**src/rtl/atmega_tim_pkg.sv**
```systemverilog
// -----------------------------------------------------------------------------
// atmega_tim_pkg
// Shared definitions for the ATmega-style timer clock-source block:
//   - clock-select encodings (TCCRB[2:0] of the downstream timer)
//   - GTCCR bit positions
//   - prescaler width and a helper that decodes the prescaler tap for a
//     given clock-select value
// -----------------------------------------------------------------------------
package atmega_tim_pkg;

  // Clock-select encodings as seen on the cs input.
  typedef enum logic [2:0] {
    CS_STOP     = 3'd0,
    CS_CLK1     = 3'd1,
    CS_CLK8     = 3'd2,
    CS_CLK64    = 3'd3,
    CS_CLK256   = 3'd4,
    CS_CLK1024  = 3'd5,
    CS_EXT_FALL = 3'd6,
    CS_EXT_RISE = 3'd7
  } cs_e;

  // GTCCR bit indices.
  localparam int GTCCR_TSM     = 7;
  localparam int GTCCR_PSRSYNC = 0;

  // Prescaler counter width.
  localparam int PSC_W = 10;

  // Returns 1 when the prescaler sits on the last count of the period
  // selected by sel. Only the divided settings (cs 2..5) have a tap; every
  // other encoding returns 0 so the caller decides their behaviour.
  function automatic logic prescale_tap(input logic [2:0] sel,
                                        input logic [PSC_W-1:0] cnt);
    logic hit;
    hit = 1'b0;
    case (sel)
      CS_CLK8:    hit = (cnt[2:0] == 3'h7);
      CS_CLK64:   hit = (cnt[5:0] == 6'h3f);
      CS_CLK256:  hit = (cnt[7:0] == 8'hff);
      CS_CLK1024: hit = (cnt[9:0] == 10'h3ff);
      default:    hit = 1'b0;
    endcase
    return hit;
  endfunction

  // True for the clock-select values that draw from the shared prescaler.
  function automatic logic is_prescaled(input logic [2:0] sel);
    return (sel == CS_CLK8) || (sel == CS_CLK64) ||
           (sel == CS_CLK256) || (sel == CS_CLK1024);
  endfunction

endpackage

```
**src/rtl/atmega_tim_ext_sync.sv**
```systemverilog
// -----------------------------------------------------------------------------
// atmega_tim_ext_sync
// Brings the asynchronous external clock pin into the clk domain through a
// two-flop synchroniser (s1, s2) and keeps the previous synchronised value
// in s3 so that rising/falling edges can be detected as s2 vs s3.
//
// Ports:
//   clk   in   system clock, rising edge
//   rst   in   asynchronous active-low reset (clears s1..s3)
//   t     in   external clock pin, asynchronous to clk
//   rise  out  combinational: synchronised t went 0->1
//   fall  out  combinational: synchronised t went 1->0
// -----------------------------------------------------------------------------
module atmega_tim_ext_sync (
  input  logic clk,
  input  logic rst,
  input  logic t,
  output logic rise,
  output logic fall
);

  logic s1;
  logic s2;
  logic s3;

  // s1/s2 resolve metastability; s3 holds the previous s2 for edge detect.
  always_ff @(posedge clk or negedge rst) begin
    if (!rst) begin
      s1 <= 1'b0;
      s2 <= 1'b0;
      s3 <= 1'b0;
    end else begin
      s1 <= t;
      s2 <= s1;
      s3 <= s2;
    end
  end

  assign rise = s2 & ~s3;
  assign fall = ~s2 & s3;

endmodule

```
**src/rtl/atmega_tim_clk_src.sv**
```systemverilog
// -----------------------------------------------------------------------------
// atmega_tim_clk_src
// Clock-source / prescaler front end for an ATmega-style 8-bit timer.
// A 10-bit free-running prescaler is shared by all clock selections; the cs
// input picks a tap (or the external pin) and the selected enable is
// registered into a single-cycle tick for the downstream timer. GTCCR holds
// TSM (bit 7) and PSRSYNC (bit 0) for synchronised prescaler reset.
//
// Optional feature: define ATMEGA_TIM_EXT_CLK_EN to build the external clock
// path (cs 6/7, t pin synchroniser). Without it cs 6/7 produce no ticks and
// t is ignored.
//
// Ports:
//   clk         in   system clock, rising edge
//   rst         in   asynchronous active-low reset
//   addr_io     in   IO bus address [BUS_ADDR_IO_LEN-1:0]
//   wr_io       in   IO write strobe
//   rd_io       in   IO read strobe
//   bus_io_in   in   IO write data [7:0]
//   bus_io_out  out  IO read data [7:0]; 0 when GTCCR not being read
//   cs          in   clock select [2:0] (TCCRB[2:0] of the timer)
//   t           in   external clock pin, asynchronous
//   tick        out  one-clk count enable to the timer
//   psr_active  out  high while the prescaler is held in reset (PSRSYNC)
// -----------------------------------------------------------------------------
module atmega_tim_clk_src
  import atmega_tim_pkg::*;
#(
  parameter int unsigned BUS_ADDR_IO_LEN = 6,
  parameter int unsigned GTCCR_ADDR      = 'h23
) (
  input  logic                       clk,
  input  logic                       rst,
  input  logic [BUS_ADDR_IO_LEN-1:0] addr_io,
  input  logic                       wr_io,
  input  logic                       rd_io,
  input  logic [7:0]                 bus_io_in,
  output logic [7:0]                 bus_io_out,
  input  logic [2:0]                 cs,
  input  logic                       t,
  output logic                       tick,
  output logic                       psr_active
);

  localparam logic [BUS_ADDR_IO_LEN-1:0] GTCCR_SEL =
    GTCCR_ADDR[BUS_ADDR_IO_LEN-1:0];

  logic [PSC_W-1:0] cnt;
  logic             tsm;
  logic             psrsync;
  logic             gtccr_hit;
  logic             gtccr_wr;
  logic             gtccr_rd;
  logic             ext_rise;
  logic             ext_fall;
  logic             raw_en_p0;
  logic             tick_p1;

  // Write-only bits of GTCCR that have no storage.
  logic unused_wdata;
  assign unused_wdata = ^bus_io_in[6:1];

  assign gtccr_hit = (addr_io == GTCCR_SEL);
  assign gtccr_wr  = wr_io && gtccr_hit;
  assign gtccr_rd  = rd_io && gtccr_hit;

  // ---------------------------------------------------------------------------
  // GTCCR register.
  // A bus write takes priority. Otherwise PSRSYNC self-clears whenever TSM is
  // low, so a single write of PSRSYNC=1 with TSM=0 yields exactly one clear
  // cycle, and writing TSM=0 releases a held PSRSYNC on the next clk.
  // ---------------------------------------------------------------------------
  always_ff @(posedge clk or negedge rst) begin
    if (!rst) begin
      tsm     <= 1'b0;
      psrsync <= 1'b0;
    end else if (gtccr_wr) begin
      tsm     <= bus_io_in[GTCCR_TSM];
      psrsync <= bus_io_in[GTCCR_PSRSYNC];
    end else if (!tsm) begin
      psrsync <= 1'b0;
    end
  end

  assign psr_active = psrsync;

  always_comb begin
    bus_io_out = 8'h00;
    if (gtccr_rd) begin
      bus_io_out                = 8'h00;
      bus_io_out[GTCCR_TSM]     = tsm;
      bus_io_out[GTCCR_PSRSYNC] = psrsync;
    end
  end

  // ---------------------------------------------------------------------------
  // Shared prescaler: counts every clk independent of cs, wraps naturally at
  // 1023->0, and is forced to 0 for every cycle PSRSYNC is set.
  // ---------------------------------------------------------------------------
  always_ff @(posedge clk or negedge rst) begin
    if (!rst) begin
      cnt <= '0;
    end else if (psrsync) begin
      cnt <= '0;
    end else begin
      cnt <= cnt + 1'b1;
    end
  end

  // ---------------------------------------------------------------------------
  // External clock path.
  // ---------------------------------------------------------------------------
`ifdef ATMEGA_TIM_EXT_CLK_EN
  atmega_tim_ext_sync u_ext_sync (
    .clk  (clk),
    .rst  (rst),
    .t    (t),
    .rise (ext_rise),
    .fall (ext_fall)
  );
`else
  logic unused_t;
  assign unused_t = t;
  assign ext_rise = 1'b0;
  assign ext_fall = 1'b0;
`endif

  // ---------------------------------------------------------------------------
  // Stage p0: raw enable selection. Prescaled taps are masked while the
  // prescaler is held so a stale count cannot leak a tick; cs 1 and the
  // external edges ignore PSRSYNC. cs is used directly, so a cs change only
  // re-points the selection and never creates a pulse by itself.
  // ---------------------------------------------------------------------------
  always_comb begin
    raw_en_p0 = 1'b0;
    case (cs)
      CS_CLK1:     raw_en_p0 = 1'b1;
      CS_EXT_FALL: raw_en_p0 = ext_fall;
      CS_EXT_RISE: raw_en_p0 = ext_rise;
      default:     raw_en_p0 = is_prescaled(cs) && prescale_tap(cs, cnt) &&
                               !psrsync;
    endcase
  end

  // ---------------------------------------------------------------------------
  // Stage p1: registered tick, one clk wide.
  // ---------------------------------------------------------------------------
  always_ff @(posedge clk or negedge rst) begin
    if (!rst) begin
      tick_p1 <= 1'b0;
    end else begin
      tick_p1 <= raw_en_p0;
    end
  end

  assign tick = tick_p1;

endmodule

```
**config.mk**
```make
export PLATFORM = ihp-sg13g2
export DESIGN_NAME = atmega_tim_clk_src
export DESIGN_NICKNAME = d
export VERILOG_FILES = /design/src/rtl/atmega_tim_pkg.sv /design/src/rtl/atmega_tim_ext_sync.sv /design/src/rtl/atmega_tim_clk_src.sv
export SDC_FILE = /design/constraint.sdc
export NUM_CORES = 1
export LEC_CHECK = 0
export ABC_AREA = 1
export BUFFER_PORTS_ARGS = -buffer_cell sg13g2_buf_2
export CAP_MARGIN = 20
export CORE_AREA = 20 20 83 86
export DETAILED_ROUTE_END_ITERATION = 8
export DIE_AREA = 0 0 103 106
export SLEW_MARGIN = 20
export SYNTH_ARGS = -nofsm -noshare
export SYNTH_HDL_FRONTEND = slang
export SYNTH_HIERARCHICAL = 1
export SYNTH_SLANG_ARGS = --single-unit
```
**constraint.sdc**
```tcl
create_clock -name clk -period 3.3 [get_ports clk]
set_clock_uncertainty 0.1 [all_clocks]
set_input_delay 0.66 -clock clk [delete_from_list [all_inputs] [get_ports clk]]
set_output_delay 0.66 -clock clk [all_outputs]
set_load 0.1 [all_outputs]
```
==> results of run 1 <==
==> routing by layer <==
layer	up-vias	routed length (um)
Metal3	2	1110
Metal1	312	-
Metal5	-	0
Metal4	0	7
Metal2	226	1100
==> registers in the layout (all words and copies together), names as in the netlist <==
register    cells
cnt            10
psr_active      1
tick            1
tsm             1
==> metrics by stage <==
step	std cells	utilization, %	power (W)
after floorplan	89	-	0.000365
after global placement	102	36.4	0.000383
after detailed placement	102	36.4	0.000391
after CTS	106	37.3	0.000439
after global routing	106	37.3	0.000462
final	106	37.3	0.000435
==> cell families (layout without fill, tap and decap cells) <==
kind of cell    after synthesis  after routing  share of synthesized area [%]
buf+inv                      22             39                           10.9
other cells                   1              6                          0.600
flops                        13             13                           52.6
compound gates                7              7                           5.25
simple gates                 40             40                           29.1
mux                           1              1                           1.50
==> layout by cell type, fill, tap and decap left out <==
cell	netlist	layout
nand2_2	1	1
tielo	1	6
o21ai_1	2	2
a21oi_1	5	5
mux2_1	1	1
nand4_1	3	3
buf_2	0	21
nor3_1	9	9
nand2_1	6	6
nor3_2	2	2
nand2b_1	1	1
inv_1	15	16
dfrbpq_1	13	13
nand3_1	5	5
buf_1	7	2
nor2_1	12	12
nor2b_1	1	1
==> power groups by stage <==
stage | logic [W] | clock network [W] | registers [W]
2_1_floorplan | 0.0000694 | 0 | 0.000295
3_3_place_gp | 0.0000875 | 0 | 0.000296
3_5_place_dp | 0.0000926 | 0 | 0.000298
4_1_cts | 0.0000934 | 0.0000514 | 0.000294
5_1_grt | 0.000106 | 0.0000586 | 0.000297
6_report | 0.0000914 | 0.0000501 | 0.000293
==> worst min-delay path by stage <==
stage	endpoint	slack [ps]	cells after the start
global route	cnt[0]$_DFF_PN0_	230	1
global placement	cnt[9]$_DFF_PN0_	180	2
CTS	cnt[0]$_DFF_PN0_	210	1
floorplan	cnt[0]$_DFF_PN0_	170	1
detailed placement	cnt[9]$_DFF_PN0_	180	2
finish	cnt[0]$_DFF_PN0_	200	1
==> worst max-delay path, stage by stage <==
cell     delay, ps
buf_2           50
nand2_1         50
nor3_1         120
nand4_1        150
nor2b_1         90
buf_2          230
==> cell type report <==
type                       instances  area share (%)
clock buffer                       3            1.94
clock inverter                     1           0.387
inverter                          15            5.81
multi-input combinational         48            30.8
sequential                        13            45.3
tie                                6            3.10
timing repair buffer              20            12.6
==> run metrics, run 1 <==
Num CTS Buffers=3; worst slack, placed=1180 ps; Power Density=309 nW/um2; Post-DP Area=1370 um2; Layout fillers=249; Routed WL=2210 um; Routability Congestion=0.572; Metal2 usage=7.17%; DPL Wire Length=1850 um; Die Span X=103 um; most common cell in the netlist=inv_1; Core Box Area=3770 um2; worst slew pin tran=221 ps; Critical Path Sink=bus_io_out[7]; Synth Area per Inst=14.4 um2; share of cells above drive strength 1=22.6%; Yosys Warn Count=3; P_sw=0.000111 W; Vias/cell=5.09; Worst setup SP type=primary input; Min Hold Slack=203 ps; Worst-Skew Late Latency=170 ps; clock tree buffer depth=2; cell area after layout=1410 um2; fin crit period=2110 ps; n_diodes=0; Area Overhead vs Synth=16.2%; n_taps=0; CTS tree=done; post-route ant nets=0; fin nets=129; DR vias=540; total gr overflow=0; GRT Total Usage=3.08%; Critical Path RT=2540 ps; Yosys top cell by area=dfrbpq_1; TritonRoute pass-1 iters=3; Metal3 Resource Use GR=5.40%; Crit. Startpoint=addr_io[5]; port bufs=18; Pleak=153 nW; Worst VDD drop=0.000765 V; WL/cell=20.9 um; Netlist Area Pre-Place=1210 um2; Synth Instances=84; post-CTS sizing=0; Post-CTS Hold Buffers=0; period utilization=64.1%; Die ar.=10,900 um2; Fmax=0.473 GHz; number of DRC markers in iteration 0=23; Starting Density=32.1%; cells taking the most area after synthesis=dfrbpq_1, nor2_1, inv_1; cells on worst reg2reg path=6; Sw Share=25.4%; Rel. slew slack=91.2%; clock root buffer master=buf_2; #FFs+latches synth=13; reg-to-reg endpoint=tick$_DFF_PN0_; Tightest Hold Check Type=flop to flop; multi-input logic area=434 um2; GRT busiest layer=Metal2; standard-cell row count=16; Top-Level Pins=32; Storage cell area=637 um2; CP endpoint kind=output port; arrival time at the worst endpoint=1350 ps; clk sinks=13; H-tree depth=1; Worst R2R Start=cnt[0]$_DFF_PN0_; status=completed; number of global-route vias before repair=623; path type of the worst setup path=primary input to output port; Setup TNS Final=0 ps; count of final max-slew check failures=0; Yosys top cell area share=52.6%; most frequent cells after synthesis=inv_1, dfrbpq_1, nor2_1, nor3_1, buf_1; worst-path fanout max=2; max-fanout violation count=0; HP Start=cnt[0]$_DFF_PN0_; Post-synth top flop=dfrbpq_1; global-route wire length before repair=3680 um; setup violators final=0; internal power=0.000324 W; sequential share of power=67.5%; Comb power frac=21.0%; setup slack after layout=1190 ps; # DRC=0; largest net degree at the start of global routing=9; Seq/Total Area, Yosys=52.6%; Final Hold Vio Count=0; setup bufs post-CTS=0; Synth cell types=16; max-capacitance violation count=0; clk slew on worst S/H paths=70 ps; GR Util Metal4=0%; R2R Setup Slk=2020 ps; clock share of power=11.5%; initial antenna violation count=0; DIE HEIGHT=106 um; unrepaired setup endpoints after global routing=false
Note: power is estimated with default switching activity, not from simulation.
==> run 2, diff against run 1 <==
- ABC_AREA: 1 -> 0
- clock period: 3.3 -> 2.2 ns (I/O delays scaled with it)
==> run metrics, run 2 <==
status=completed; total gr overflow=0 (unchanged); Setup TNS Final=0 ps (unchanged); worst slew pin tran=222 ps (+1.19 ps); Area Overhead vs Synth=14.5%; GRT Total Usage=2.79% (-0.29 points); number of global-route vias before repair=516 (-17%); standard-cell row count=16 (unchanged); Worst-Skew Late Latency=170 ps (about the same); fin nets=116 (-10%); Rel. slew slack=91.2% (about the same); CP peak stage delay=210 ps (-20 ps); worst slack, placed=527 ps (-649 ps); setup bufs post-CTS=0 (unchanged); Starting Density=32.7% (+0.67 points); CP Cell Sequence=buf_2 -> nand2b_1 -> nor4_2 -> and2_1 -> and2_1 -> buf_2; Yosys top cell by area=dfrbpq_1; n_taps=0 (unchanged); Vias/cell=4.91 (-3.5%); Final Hold Vio Count=0 (unchanged); Tightest Hold Check Type=flop to flop; H-tree depth=1 (unchanged); Top-Level Pins=32 (unchanged); arrival time at the worst endpoint=1130 ps (-220 ps); Seq/Total Area, Yosys=51.5% (-1.1 points); Synth Area per Inst=17.4 um2 (+21%); # DRC=0 (unchanged); multi-input logic area=512 um2 (+18%); post-CTS sizing=0 (unchanged); R2R Setup Slk=1150 ps (-870 ps); Hold Path Stages=1 (unchanged); wire length on Metal2=1050 um (-4.5%); clock tree buffer depth=2 (unchanged); max-capacitance violation count=0 (unchanged); max-fanout violation count=0 (unchanged); Core Box Area=3770 um2 (unchanged); DPL Wire Length=1690 um (-9.0%); number of DRC markers in iteration 0=13 (-43%); count of final max-slew check failures=0 (unchanged); CP Buf/Inv Count=2 (unchanged); Power Density=454 nW/um2 (+47%); TritonRoute pass-1 iters=3 (unchanged); #FFs+latches synth=13 (unchanged); Worst VDD drop=0.00200 V (+160%); Die ar.=10,900 um2 (unchanged); WL/cell=21.3 um (+2.1%); fin crit period=1670 ps; DIE HEIGHT=106 um (unchanged); Netlist Area Pre-Place=1240 um2 (+2.1%); setup violators final=0 (unchanged); reg-to-reg endpoint=tick$_DFF_PN0_; worst-path fanout max=2 (unchanged); share of cells above drive strength 1=25.8% (+3.2 points); Storage cell area=637 um2 (unchanged); combinational family with the most area after synthesis=simple AND/OR/NAND/NOR gates; Post-DP Area=1380 um2 (+0.66%); Routability Congestion=0.575 (+0.54%); max reg flops=10 (unchanged); HP Start=cnt[0]$_DFF_PN0_; Yosys top cell area share=51.5% (-1.1 points); mux cell area share after synthesis=2.94% (+1.4 points); CP max stage cell=buf_2; CTS tree=done; initial antenna violation count=0 (unchanged); post-synthesis compound-gate area fraction=3.67% (-1.6 points); most frequent cells after synthesis=dfrbpq_1, nor2_1, buf_1, nand2_1, xor2_1; clk sinks=13 (unchanged); port bufs=18 (unchanged); unrepaired setup endpoints after global routing=false; DR vias=457 (-15%); Die Span X=103 um (unchanged); Pleak=152 nW (-0.41%); Post-synth top flop=dfrbpq_1; global-route wire length before repair=3230 um (-12%); Worst Hold Path EP=cnt[0]$_DFF_PN0_; CP endpoint kind=output port; Worst R2R Start=cnt[0]$_DFF_PN0_; routed length on Metal4=13 um (+86%); setup slack after layout=533 ps (-652 ps); clk slew on worst S/H paths=70 ps (about the same); post-route ant nets=0 (unchanged); cells on worst reg2reg path=4 (-2); n_diodes=0 (unchanged); Post-CTS Hold Buffers=0 (unchanged); largest net degree at the start of global routing=9 (unchanged); family with the most delay on the worst path=simple AND/OR/NAND/NOR gates; clock root buffer master=buf_2; path type of the worst setup path=primary input to output port; Routed WL=1980 um (-10%); Reg with most FFs=cnt; Worst setup SP type=primary input; period utilization=75.8%; Num CTS Buffers=3 (unchanged); commonest non-fill, non-tap cells in the layout=buf_2, dfrbpq_1, nor2_1; XOR/XNOR Fraction of Synth Area=10.6% (+11 points); Yosys Warn Count=3 (unchanged); cells taking the most area after synthesis=dfrbpq_1, xor2_1, nor2_1; DR WL Metal3=919 um (-17%); most common cell in the netlist=dfrbpq_1; Synth Instances=71 (-15%); Synth cell types=22 (+6); share of synthesized cell area in and, or, nand and nor gates=24.2% (-4.9 points); Critical Path RT=1660 ps (-880 ps); commonest non-fill, non-tap cell in the layout=buf_2; cell area after layout=1420 um2 (+0.65%); Fmax=0.600 GHz; Layout fillers=243 (-2.4%)
[run 2: changes by cell type in the layout (fill, tap and decap cells not counted), sizes merged, moves of 2 or more]
cell,delta
o21ai,-2
nand2b,+2
inv,-14
and3,+3
nor3,-11
xnor2,+3
xor2,+6
a21oi,-3
nand3,-4
and2,+5
nor4,+2
[run 2: routing by layer]
layer	vias up	part of all wire, %	track usage, %
Metal3	2	46	4.34
Metal4	0	0.66	0
Metal2	182	53	7.26
Metal1	273	-	-
Metal5	-	0	0
[run 2: cell families (layout without fill, tap and decap cells)]
logic type      count (synthesis)  in the layout
buf+inv                         9             26
mux                             2              2
compound gates                  4              4
other cells                     1              6
simple gates                   33             33
xor+xnor                        9              9
flops                          13             13
[run 2: final cells by class]
cell class	count	share of cell area [%]
Clock inverter	1	0.385
Tie cell	6	3.08
Timing Repair Buffer	21	13.1
Clock buffer	3	1.92
Inverter	1	0.385
Multi-Input combinational cell	48	36.2
Sequential cell	13	45.0
[run 2: worst register-to-register path, stage delays in order (launching register included)]
cell      delay [ps]
dfrbpq_1         230
and3_1           240
nand3_1          150
a21o_1           140
a21oi_1           70
[run 2: worst max path at each step]
stage,startpoint,to,slack [ps],cells after the start
4_1_cts,addr_io[3],bus_io_out[0],530,6
5_1_grt,addr_io[3],bus_io_out[0],480,6
3_3_place_gp,addr_io[3],bus_io_out[7],550,6
6_report,addr_io[3],bus_io_out[0],530,6
2_1_floorplan,addr_io[5],bus_io_out[0],570,4
3_5_place_dp,addr_io[3],bus_io_out[0],530,6
[run 2: metrics by stage]
stage,total power [W],hold WS [ps],util [%],std cells
after CTS,0.000647,203,37.5,93
final,0.000643,200,37.5,93
after global placement,0.000571,171,36.6,89
after global routing,0.000674,232,37.5,93
after detailed placement,0.000575,183,36.6,89
after floorplan,0.000565,160,-,76
[run 2: power breakdown]
part / internal [W] / switching (W) / total (W)
Combinational: 0.0000590 / 0.0000743 / 0.000133
Clock: 0.0000287 / 0.0000454 / 0.0000743
Sequential: 0.000406 / 0.0000289 / 0.000435
Total: 0.000494 / 0.000149 / 0.000643
